==> src/rtl/spidergon_vc_out_port.sv <==
`default_nettype none
// ============================================================================
// Module      : spidergon_vc_out_port
// Description : Output-port stage of a Spidergon router. NUM_VC virtual
//               channels, each with its own FIFO. Downstream flow control is
//               credit-based. Flits are switched onto a single link under
//               per-flit round-robin VC arbitration.
//
// Ports       : clk, reset      - clock, synchronous active-high reset
//               in_flit/in_valid/in_vc - flit from crossbar and target VC
//               in_vc_ready     - per-VC "FIFO not full"
//               out_flit/out_valid/out_vc - registered link output
//               credit_return   - per-VC one-cycle credit pulse from downstream
//               vc_empty        - per-VC "FIFO empty"
//               err_overflow    - sticky: write to full VC or invalid VC
//               err_credit      - sticky: credit returned while credit full
//
// Option      : `define SPIDERGON_PKT_LOCK_EN to lock the port to a VC from a
//               head flit (type 01) until its tail flit (type 00) is sent.
//
// Revision    : 1.0 - initial release
// ============================================================================
module spidergon_vc_out_port #(
   parameter  int FLIT_DATA_WIDTH = 16,
   parameter  int NUM_VC          = 2,
   parameter  int VC_DEPTH        = 4,
   parameter  int CREDIT_INIT     = 4,
   localparam int FTW             = FLIT_DATA_WIDTH + 2,
   localparam int VCW             = (NUM_VC > 1) ? $clog2(NUM_VC) : 1
) (
   input  logic              clk,
   input  logic              reset,
   input  logic [FTW-1:0]    in_flit,
   input  logic              in_valid,
   input  logic [VCW-1:0]    in_vc,
   output logic [NUM_VC-1:0] in_vc_ready,
   output logic [FTW-1:0]    out_flit,
   output logic              out_valid,
   output logic [VCW-1:0]    out_vc,
   input  logic [NUM_VC-1:0] credit_return,
   output logic [NUM_VC-1:0] vc_empty,
   output logic              err_overflow,
   output logic              err_credit
);

   localparam int PW  = (VC_DEPTH > 1) ? $clog2(VC_DEPTH) : 1;
   localparam int CW  = $clog2(VC_DEPTH + 1);
   localparam int CRW = (CREDIT_INIT > 1) ? $clog2(CREDIT_INIT + 1) : 1;

   // Round-robin step: (base + off) mod NUM_VC, with off < NUM_VC.
   function automatic logic [VCW-1:0] f_rr_idx(input logic [VCW-1:0] base, input int off);
      int s;
      s = int'(base) + off;
      if (s >= NUM_VC) begin
         s = s - NUM_VC;
      end
      return VCW'(s);
   endfunction

   logic [NUM_VC-1:0]          w_full;
   logic [NUM_VC-1:0]          w_empty;
   logic [NUM_VC-1:0]          w_wr_hit;
   logic [NUM_VC-1:0]          w_has_credit;
   logic [NUM_VC-1:0]          w_credit_err;
   logic [NUM_VC-1:0]          w_eligible;
   logic [NUM_VC-1:0][FTW-1:0] w_head;
   logic                       w_grant_valid;
   logic [VCW-1:0]             w_grant_vc;
   logic                       w_wr_err;

   logic [VCW-1:0] rr_ptr_q, rr_ptr_d;
   logic [FTW-1:0] out_flit_q, out_flit_d;
   logic           out_valid_q, out_valid_d;
   logic [VCW-1:0] out_vc_q, out_vc_d;
   logic           err_overflow_q, err_overflow_d;
   logic           err_credit_q, err_credit_d;

   // -------------------------------------------------------------------------
   // Per-VC FIFO and credit counter
   // -------------------------------------------------------------------------
   for (genvar v = 0; v < NUM_VC; v++) begin : g_vc
      logic [FTW-1:0] mem_q [VC_DEPTH];
      logic [PW-1:0]  wr_ptr_q, wr_ptr_d;
      logic [PW-1:0]  rd_ptr_q, rd_ptr_d;
      logic [CW-1:0]  count_q, count_d;
      logic [CRW-1:0] credit_q, credit_d;
      logic           w_push;
      logic           w_pop;

      assign w_full[v]       = (count_q == CW'(VC_DEPTH));
      assign w_empty[v]      = (count_q == '0);
      assign w_wr_hit[v]     = in_valid && (in_vc == VCW'(v));
      // Readiness is purely ~full: a same-cycle pop never frees a slot early.
      assign w_push          = w_wr_hit[v] && !w_full[v];
      assign w_pop           = w_grant_valid && (w_grant_vc == VCW'(v));
      assign w_has_credit[v] = (credit_q != '0);
      assign w_head[v]       = mem_q[rd_ptr_q];
      // A return that coincides with a send is absorbed and never overflows.
      assign w_credit_err[v] = credit_return[v] && !w_pop &&
                               (credit_q == CRW'(CREDIT_INIT));

      always_comb begin
         wr_ptr_d = wr_ptr_q;
         rd_ptr_d = rd_ptr_q;
         count_d  = count_q;
         credit_d = credit_q;
         if (w_push) begin
            wr_ptr_d = (wr_ptr_q == PW'(VC_DEPTH - 1)) ? '0 : wr_ptr_q + 1'b1;
         end
         if (w_pop) begin
            rd_ptr_d = (rd_ptr_q == PW'(VC_DEPTH - 1)) ? '0 : rd_ptr_q + 1'b1;
         end
         case ({w_push, w_pop})
            2'b10:   count_d = count_q + 1'b1;
            2'b01:   count_d = count_q - 1'b1;
            default: count_d = count_q;
         endcase
         case ({w_pop, credit_return[v]})
            2'b10:   credit_d = credit_q - 1'b1;
            2'b01: begin
               if (credit_q != CRW'(CREDIT_INIT)) begin
                  credit_d = credit_q + 1'b1;
               end
            end
            default: credit_d = credit_q;
         endcase
      end

      always_ff @(posedge clk) begin
         if (reset) begin
            wr_ptr_q <= '0;
            rd_ptr_q <= '0;
            count_q  <= '0;
            credit_q <= CRW'(CREDIT_INIT);
         end else begin
            wr_ptr_q <= wr_ptr_d;
            rd_ptr_q <= rd_ptr_d;
            count_q  <= count_d;
            credit_q <= credit_d;
         end
      end

      // Storage needs no reset: occupancy alone defines valid entries.
      always_ff @(posedge clk) begin
         if (w_push) begin
            mem_q[wr_ptr_q] <= in_flit;
         end
      end
   end

   // -------------------------------------------------------------------------
   // Eligibility, with optional packet lock
   // -------------------------------------------------------------------------
`ifdef SPIDERGON_PKT_LOCK_EN
   typedef enum logic [0:0] {
      LK_FREE = 1'b0,
      LK_HELD = 1'b1
   } lock_state_e;

   lock_state_e    lock_state_q, lock_state_d;
   logic [VCW-1:0] lock_vc_q, lock_vc_d;
   logic [1:0]     w_grant_type;

   assign w_grant_type = w_head[w_grant_vc][FTW-1 -: 2];

   always_comb begin
      lock_state_d = lock_state_q;
      lock_vc_d    = lock_vc_q;
      if (w_grant_valid) begin
         if (w_grant_type == 2'b01) begin
            lock_state_d = LK_HELD;
            lock_vc_d    = w_grant_vc;
         end else if (w_grant_type == 2'b00) begin
            lock_state_d = LK_FREE;
         end
      end
   end

   always_ff @(posedge clk) begin
      if (reset) begin
         lock_state_q <= LK_FREE;
         lock_vc_q    <= '0;
      end else begin
         lock_state_q <= lock_state_d;
         lock_vc_q    <= lock_vc_d;
      end
   end

   assign w_eligible = ~w_empty & w_has_credit &
                       ((lock_state_q == LK_HELD) ? (NUM_VC'(1) << lock_vc_q)
                                                  : {NUM_VC{1'b1}});
`else
   assign w_eligible = ~w_empty & w_has_credit;
`endif

   // -------------------------------------------------------------------------
   // Round-robin arbiter: first eligible VC at or after the pointer
   // -------------------------------------------------------------------------
   always_comb begin
      w_grant_valid = 1'b0;
      w_grant_vc    = '0;
      for (int i = 0; i < NUM_VC; i++) begin
         if (!w_grant_valid && w_eligible[f_rr_idx(rr_ptr_q, i)]) begin
            w_grant_valid = 1'b1;
            w_grant_vc    = f_rr_idx(rr_ptr_q, i);
         end
      end
   end

   // -------------------------------------------------------------------------
   // Output register, pointer and sticky errors
   // -------------------------------------------------------------------------
   assign w_wr_err = in_valid && ((w_wr_hit == '0) || ((w_wr_hit & w_full) != '0));

   always_comb begin
      rr_ptr_d       = rr_ptr_q;
      out_valid_d    = w_grant_valid;
      out_flit_d     = out_flit_q;
      out_vc_d       = out_vc_q;
      err_overflow_d = err_overflow_q | w_wr_err;
      err_credit_d   = err_credit_q | (|w_credit_err);
      if (w_grant_valid) begin
         rr_ptr_d   = f_rr_idx(w_grant_vc, 1);
         out_flit_d = w_head[w_grant_vc];
         out_vc_d   = w_grant_vc;
      end
   end

   always_ff @(posedge clk) begin
      if (reset) begin
         rr_ptr_q       <= '0;
         out_valid_q    <= 1'b0;
         out_flit_q     <= '0;
         out_vc_q       <= '0;
         err_overflow_q <= 1'b0;
         err_credit_q   <= 1'b0;
      end else begin
         rr_ptr_q       <= rr_ptr_d;
         out_valid_q    <= out_valid_d;
         out_flit_q     <= out_flit_d;
         out_vc_q       <= out_vc_d;
         err_overflow_q <= err_overflow_d;
         err_credit_q   <= err_credit_d;
      end
   end

   assign in_vc_ready  = ~w_full;
   assign vc_empty     = w_empty;
   assign out_flit     = out_flit_q;
   assign out_valid    = out_valid_q;
   assign out_vc       = out_vc_q;
   assign err_overflow = err_overflow_q;
   assign err_credit   = err_credit_q;

endmodule
`default_nettype wire
==> config.mk <==
export PLATFORM = ihp-sg13g2
export DESIGN_NAME = spidergon_vc_out_port
export DESIGN_NICKNAME = d
export VERILOG_FILES = /design/src/rtl/spidergon_vc_out_port.sv
export SDC_FILE = /design/constraint.sdc
export NUM_CORES = 1
export LEC_CHECK = 0
export BUFFER_PORTS_ARGS = -buffer_cell sg13g2_buf_2
export CORE_MARGIN = 25
export CORE_UTILIZATION = 55
export DETAILED_ROUTE_END_ITERATION = 16
export HOLD_SLACK_MARGIN = 0.15
export MAX_ROUTING_LAYER = Metal4
export PLACE_DENSITY = 0.88
export SYNTH_ARGS = -nofsm -noshare
export SYNTH_HDL_FRONTEND = slang
export SYNTH_SLANG_ARGS = --single-unit
==> constraint.sdc <==
create_clock -name clk -period 2.56 [get_ports clk]
set_input_delay 0 -clock clk [delete_from_list [all_inputs] [get_ports clk]]
set_output_delay 0 -clock clk [all_outputs]
set_load 0.1 [all_outputs]
### After elaboration in Yosys (flattened, before gate mapping)

Memory sizes are Yosys's and may differ from the RTL's. A register that Yosys moved wholly into a read port is not among the register bits.
Cells that the tools add are included.
Widths: inputs -> output; s select.

| word-level totals | value |
|---|---|
| RAM bits | 144 |
| memories | 2 |
| bits of input ports | 24 |
| register bits | 43 |
| logic and storage cells | 129 |

Memory list:

| memory | depth | width | rd ports | clocked after memory_dff | write ports | RTL line | RTL |
|---|---|---|---|---|---|---|---|
| g_vc[0].mem_q | 4 | 18 | 1 | 1 | 1 | 82 | `logic [FTW-1:0] mem_q [VC_DEPTH];` |
| g_vc[1].mem_q | 4 | 18 | 1 | 1 | 1 | 82 |  |

| cells by class | value |
|---|---|
| bitwise logic cells | 8 |
| add/subtract/negate cells | 17 |
| eq/ne operators | 20 |
| order comparisons | 6 |
| reduce and logical (&&, ||, !) cells | 31 |
| multiplexer cells | 31 |

Operator list:

| cell | count |
|---|---|
| $mux 18 | 2 |
| $pmux 3 s2 | 4 |
| $eq 2x2->1 const B | 8 |
| $mux 2 | 8 |
| $mux 1 | 15 |
| $add 3x1->3 const B | 4 |
| $eq 3x3->1 const B | 4 |
| $logic_and 1x1->1 | 12 |
| $sub 3x1->3 const B | 4 |
| $reduce_bool 2->1 | 5 |
| $add 2x1->2 const B | 4 |
| $eq 2x1->1 const B | 4 |
| $logic_not 3->1 | 2 |
| $lt 1x2->1 const B | 3 |
| $mux 3 | 2 |
| $ne 3x3->1 const B | 2 |
| $reduce_bool 3->1 | 2 |
| $logic_not 1->1 | 5 |
| $add 1x1->2 const B | 2 |
| $and 2x2->2 | 2 |
| $ge 2x2->1 const B | 2 |
| $ne 2x2->1 const B | 2 |
| $not 2->2 | 2 |
| $reduce_and 2->1 | 2 |
| 7 further kinds | 11 |

### Longest topological paths before layout

Gate-level depths: netlist (run 1).

| logic depth | value |
|---|---|
| depth in word-level cells | 16 |
| depth in mapped cells | 9 |

### Worst setup path after synthesis (run 1)

No wires, ideal clock.

| timing | value |
|---|---|
| kind | flip-flop to flip-flop |
| start point | register g_vc[1].count_q[2] |
| end point | register g_vc[1].count_q[2] |
| arrival | 1.173 ns |
| path slack | 1.266 ns |
| buffers on the path | 2 |
| clock period less this slack | 1.294 ns |
| stages on the path, launching flop included | 9 |
| required time | 2.438 ns |
| library setup time | 0.122 ns |
| cell sequence | dfrbpq_1 -> buf_2 -> or3_2 -> inv_2 -> or2_1 -> buf_4 -> nor3_1 -> a22oi_1 -> mux2_1 |

| between the ends | value |
|---|---|
| cells in the longest elaborated chain, start to end | 12 |
| elaborated cells on any way between the ends | 23 |

RTL lines:

| item | RTL line | RTL |
|---|---|---|
| start, declared | 85 | `logic [CW-1:0] count_q, count_d;` |
| start signal, assigned | 138 | `count_q <= count_d;` |
| $logic_not 3->1 * | 91 | `assign w_empty[v] = (count_q == '0);` |
| via vc_empty[1] | 41 | `output logic [NUM_VC-1:0] vc_empty,` |
| $not 2->2 * | 193 | `assign w_eligible = ~w_empty & w_has_credit;` |
| $and 2x2->2 * | 193 |  |
| $mux 1 (not written as such) (2 in series) | 203 | `if (!w_grant_valid && w_eligible[f_rr_idx(rr_ptr_q, i)]) begin` |
| $mux 1 | 203 |  |
| $logic_not 1->1 | 203 |  |
| $logic_and 1x1->1 | 203 |  |
| $mux 1 | 203 |  |
| $logic_and 1x1->1 * | 95 | `assign w_pop = w_grant_valid && (w_grant_vc == VCW'(v));` |
| $eq 2x1->1 / $eq 2x2->1 (equally long branches) | 113 | `case ({w_push, w_pop})` |
| $pmux 3 s2 / $reduce_bool 2->1 (equally long branches) | - |  |

Mark *: on every way through the listed nets, which the timed path passes. The rest lies on a longest branch. The select of a mux whose other input is x is not followed.
A chain may end at the register's enable or synchronous reset.

### Worst setup path in the final report (run 1)

| timing | value |
|---|---|
| start point | register g_vc[1].count_q[2] |
| end point | register g_vc[1].count_q[0] |

| between the ends | value |
|---|---|
| cells in the longest elaborated chain, start to end | 12 |
| elaborated cells on any way between the ends | 21 |

RTL lines:

| item | RTL line |
|---|---|
| $logic_not 3->1 | 91 |
| $not 2->2 | 193 |
| $and 2x2->2 | 193 |
| $mux 1 (not written as such) (2 in series) | 203 |
| $mux 1 | 203 |
| $logic_not 1->1 | 203 |
| $logic_and 1x1->1 | 203 |
| $mux 1 | 203 |
| $logic_and 1x1->1 | 95 |
| $eq 2x1->1 / $eq 2x2->1 (equally long branches) | 113 |
| $pmux 3 s2 / $reduce_bool 2->1 (equally long branches) | - |

Parallel ways exist; a longest one is shown, timed or not. The select of a mux whose other input is x is not followed.

==> flow_summary.ini, run 1 <==
[power]
p_per_area_nw_per_um2 = 600
leakagePower_nw = 753
power.share.clock_pct = 23.2
p_comb_share_pct = 27.9
p_int_mw = 8.80
seq_power_share_pct = 48.9
ir_worst_vdd_v = 0.00871
swShare_pct = 26.1
switchingPower_mw = 3.12
finalPower_mw = 11.9

[logic_synthesis]
synth_area_leaders = dfrbpq_1 (56%), mux2_1 (18%), mux4_1 (8.3%)
yosysMostFrequentCell = dfrbpq_1
ys_top_cells_by_count = dfrbpq_1 (191), mux2_1 (164), nor2_1 (74), mux4_1 (36), buf_1 (31)
syn-cell-area_um2 = 16600
avgSynthCellArea_um2 = 24.4
seq_area_frac_synth_pct = 56.5
ys_ff_latch = 191
synthesis.instances = 680
yosysWarnings = 1
synth_cell_type_count = 35
synth_ff_type = dfrbpq_1
synth_top_area_share_pct = 56.5
synth_area_leader_cell = dfrbpq_1

[timing]
period_needed_ns = 1.93
tightest_slew_ns = 0.661
drv_fanout = 1
drv_slew = 0
rsz0062_at_grt = no
finalCritPeriodShare_pct = 75.6
fmax_mhz = 517
tns_ns = 0
finClkSkew_ns = 0.00721
hold_ws_ns = 0.267
hold_violations = 0
relSlewSlack_pct = 73.6
setup_viol = 0

[floorplan]
dieArea_um2 = 50000
coreArea_um2 = 29400
die_x_um = 224
die_height_um = 224
io_pins = 50
row_count = 45
num_tap_cells = 0
initial_core_util_pct = 56.4

[worst_setup_path]
regToRegEndpoint = g_vc[1].count_q[0]
startpoint = g_vc[1].count_q[2]
crit_chain = or3_2 -> inv_2 -> nor2_1 -> nand2_2 -> buf_1 -> buf_1 -> xnor2_1 -> nor2_1 -> dlygate4sd3_1
worst_ep_arrival_time_ns = 2.19
endpoint = g_vc[1].count_q[0]
critPathMaxStageDelay_ns = 0.37
r2r.worst_path.cells = 9
cp.depth = 9
critical_path_class = flop to flop
path_buf_inv = 4
cp_data_required_time_ns = 2.81
worst_path_max_delay_cell = dlygate4sd3_1
critPathTopFamily = buffers and inverters
reg2reg_slack_ns = 0.63
end_kind = flop
crit_fanout = 8
rr_startpoint = g_vc[1].count_q[2]
start_kind = flop

[finish]
area_growth_pct = 19.8
final_nets = 995
fin_cells = 970
design_area_um2 = 19900
drive_gt1_share_pct = 11.3
fillerInstances = 1209
diodes = 0

[grt]
grtUsageTotal_pct = 10.7
grt_pass1_vias = 6308
grt_antenna_before_repair = 0
metal2_usage_pct = 20.3
grt_overflow = 0
grt_use_metal4_pct = 0
grt_util_metal3_pct = 11.5
grt_busiest_layer = Metal2
grt_pass1_wl_um = 45400
grt_start_max_net_pins = 17

[detailed_routing]
wl_metal3_um = 12100
postRouteAntennaNets = 0
wl_per_cell_um = 29.8
initialDrtViolationCount = 265
drtPass1Iterations = 4
via_per_inst = 6.04
drc = 0
vias = 5862
wl_metal2_um = 16000
metal4_length_um = 817
drt-total-wl_um = 28900

[cts]
htreeDepth = 5
cts-resized-gates = 0
tritoncts = built
max-clock-path-buffers = 3
clk_latency_ns = 0.37
clk_pin_slew_worst_paths_ns = 0.03
cts_root_buf = buf_8
clock_sinks = 191
cts_buffers = 49

[placement]
dpl_cell_area_um2 = 17900
port_buffers = 49
dp_cells = 894
dp_hpwl_um = 20000
globalplace.congestion = 0.601

[hold_path]
worstHoldStart = in_flit[7]
hold_class = input pin to flop

[status]
status = finished with violations
violations = max-fanout violations

[job]
maxCapViolCount = 0
flip-flops by register name, indices dropped and copies added (netlist names), 4 cells and up, named ones only:
signal,count
out_flit,18
g_vc.wr_ptr_q,4
g_vc.count_q,6
g_vc.credit_q,6
g_vc.mem_q,144
g_vc.rd_ptr_q,4
per-stage QoR:
step / setup slack, ns / util (%)
floorplan: 1.27 / -
global placement: 0.945 / 61.0
detailed placement: 0.904 / 61.0
CTS: 0.650 / 67.6
global route: 0.416 / 67.6
finish: 0.625 / 67.6
worst min-delay path by stage:
stage,to,slack (ns),cells after the start
floorplan,err_overflow,0.12,2
global placement,g_vc[1].count_q[0],0.19,2
detailed placement,g_vc[1].count_q[0],0.20,2
CTS,g_vc[0].mem_q[0][2],0.25,3
global route,g_vc[0].mem_q[3][0],0.26,3
finish,g_vc[1].mem_q[0][7],0.27,3
per-layer routing:
metal   up-vias  part of all wire (%)
Metal1     3010                     -
Metal4        0                   2.8
Metal2     2728                    55
Metal5        -                     0
Metal3      124                    42
layout by cell type, fill, tap and decap left out, types with 6 or more instances in the layout:
cell	n
inv_1	7
a21oi_1	14
nand2_1	11
buf_8	33
buf_16	16
dlygate4sd3_1	26
o21ai_1	6
nor4_1	22
nand2b_1	6
buf_1	45
mux4_1	36
nor3_1	10
or2_1	6
nor2_1	74
xnor2_1	7
mux2_1	164
tiehi	191
dfrbpq_1	191
and3_1	6
buf_2	49
logic make-up after synthesis:
group                  count (synthesis)  synth area share (%)
flip-flops                           191                  56.5
XOR/XNOR                              11                 0.963
AO/OA/AOI/OAI                         32                  2.06
buffers and inverters                 77                  5.08
other                                  1                0.0438
AND/OR/NAND/NOR                      168                  9.17
multiplexers                         200                  26.2
power by group through the flow:
stage / Clock (mW) / Combinational [mW] / Sequential (mW)
2_1_floorplan: 0 / 2.48 / 6.03
6_report: 2.76 / 3.33 / 5.83
5_1_grt: 2.89 / 3.59 / 5.90
4_1_cts: 2.77 / 3.32 / 5.83
3_3_place_gp: 0 / 3.16 / 5.81
3_5_place_dp: 0 / 3.23 / 5.85
worst reg2reg max path, stage delays in order (launching register included):
cell and delay [ns]:
dfrbpq_1 0.24, or3_2 0.15, inv_2 0.05, nor2_1 0.31
nand2_2 0.16, buf_1 0.19, buf_1 0.17, xnor2_1 0.12
nor2_1 0.06, dlygate4sd3_1 0.37
final cells by class:
type | count | area [µm²] | share of cell area (%)
Clock buffer | 49 | 1500 | 7.57
Clock inverter | 1 | 5.44 | 0.0274
Inverter | 7 | 39.9 | 0.201
Multi-Input combinational cell | 411 | 6370 | 32.1
Sequential cell | 191 | 9360 | 47.1
Tie cell | 191 | 1390 | 6.98
Timing Repair Buffer | 120 | 1200 | 6.02
timing repair:
action | in CTS | in global routing
hold buffers | 26 | 0
endpoints found under the hold margin | 177 | 0
setup buffers | 0 | 0
(Power assumes the default switching activity.)
==> run 2, diff against run 1 <==
==> constraint.sdc (replaced) <==
create_clock -name clk -period 1.9 [get_ports clk]
set_input_delay 0 -clock clk [delete_from_list [all_inputs] [get_ports clk]]
set_output_delay 0 -clock clk [all_outputs]
set_load 0.1 [all_outputs]
==> flow_summary.ini, run 2 (same netlist as run 1, synthesis figures left out) <==
[grt]
grt_pass1_vias = 6328
grt_pass1_wl_um = 44600
grtUsageTotal_pct = 10.5
grt_antenna_before_repair = 0
grt_overflow = 0
grt_start_max_net_pins = 17

[cts]
tritoncts = built
htreeDepth = 5
max-clock-path-buffers = 3
clk_latency_ns = 0.37
cts-resized-gates = 0
cts_setup_buffers = 0
clk_pin_slew_worst_paths_ns = 0.03
cts_root_buf = buf_8
cts_buffers = 49
clock_sinks = 191
cts_hold_buf = 25

[worst_setup_path]
critical_path_class = input pin to flop
end_kind = flop
r2r.worst_path.cells = 7
start_kind = input pin
cp_data_required_time_ns = 2.15
crit_fanout = 7
rr_startpoint = g_vc[0].count_q[0]
reg2reg_slack_ns = 0.30
worst_ep_arrival_time_ns = 1.95
regToRegEndpoint = err_credit

[timing]
fin_ws_ns = 0.200
tightest_slew_ns = 0.498
drv_fanout = 1
tns_ns = 0
drv_slew = 0
relSlewSlack_pct = 80.2
setup_viol = 0
finClkSkew_ns = 0.0131
hold_violations = 0
rsz0062_at_grt = no
finalCritPeriodShare_pct = 89.5
period_needed_ns = 1.70
fmax_mhz = 588

[status]
violations = max-fanout violations
status = finished with violations

[finish]
largest_reg_flops = 144
fin_cells = 973
final_nets = 998
regMostFlops = g_vc.mem_q
postLayoutCoreUtil_pct = 67.8
final_cell_mix = dfrbpq_1 (191), tiehi (191), mux2_1 (164), nor2_1 (74), buf_2 (57)
drive_gt1_share_pct = 12.4
fillerInstances = 1217
diodes = 0
area_growth_pct = 20.2

[floorplan]
row_count = 45
io_pins = 50
num_tap_cells = 0
coreArea_um2 = 29400
die_x_um = 224
die_height_um = 224
initial_core_util_pct = 56.4
dieArea_um2 = 50000

[placement]
dp_hpwl_um = 20500
pre_cts_ws_ns = 0.382
dp_cells = 897
globalplace.congestion = 0.590
port_buffers = 49

[detailed_routing]
initialDrtViolationCount = 259
drc = 0
postRouteAntennaNets = 0
vias = 5750
drtPass1Iterations = 4
via_per_inst = 5.91
drt-total-wl_um = 28400
wl_per_cell_um = 29.2

[power]
leakagePower_nw = 749
finalPower_mw = 16.0
p_per_area_nw_per_um2 = 805
ir_worst_vdd_v = 0.00732

[hold_path]
worstHoldStart = in_valid
worstHoldEndpoint = err_overflow
hold_class = input pin to flop
whs_path_depth = 4

[job]
maxCapViolCount = 0
-- run 2: cell count changes in the layout (fill, tap and decap cells not counted) --
cell	change
buf_1	-8
buf_2	+8
buf_4	+3
-- run 2: area by class of cell --
class / count / area [µm²] / share of cell area, %
clock buffer: 49 / 1500 / 7.55
clock inverter: 1 / 5.44 / 0.0273
inverter: 7 / 39.9 / 0.200
multi-input combinational: 411 / 6370 / 32.0
sequential: 191 / 9360 / 47.0
tie: 191 / 1390 / 6.96
timing repair buffer: 123 / 1250 / 6.30
-- run 2: where the power goes --
part / internal [mW] / total [mW] / switching (mW)
sequential: 7.28 / 7.85 / 0.570
combinational: 2.07 / 4.48 / 2.41
clock: 2.50 / 3.71 / 1.21
-- run 2: how the worst max path moves through the flow --
stage | from | to | slack, ns | cells after the start
after floorplan | g_vc[1].count_q[2] | g_vc[1].count_q[2] | 0.61 | 8
after global placement | g_vc[0].count_q[0] | g_vc[0].mem_q[0][1] | 0.43 | 5
after detailed placement | g_vc[1].count_q[2] | out_flit[14] | 0.38 | 7
after CTS | in_vc | g_vc[0].mem_q[3][3] | 0.22 | 8
after global routing | in_vc | g_vc[0].mem_q[3][2] | 0.09 | 8
final | in_vc | g_vc[0].mem_q[3][6] | 0.20 | 8
-- run 2: metal layers --
layer | vias to the layer above | wire (µm) | track usage, %
Metal1 | 3024 | - | -
Metal2 | 2634 | 15600 | 19.4
Metal3 | 92 | 12300 | 11.7
Metal4 | 0 | 514 | 0
Metal5 | - | 0 | -
-- run 2: critical path, cell delays in order --
cell and delay, ns:
dlygate4sd3_1 0.36, buf_2 0.10, nand2b_1 0.10, dlygate4sd3_1 0.40
a21oi_2 0.16, nand3_1 0.45, buf_4 0.23, mux2_1 0.15
-- run 2: metrics by stage --
step	hold slack, ns	cell area (µm²)
final	0.215	19900
after global routing	0.218	19900
after CTS	0.168	19900
after detailed placement	0.203	18000
after global placement	0.195	18000
after floorplan	0.120	18000
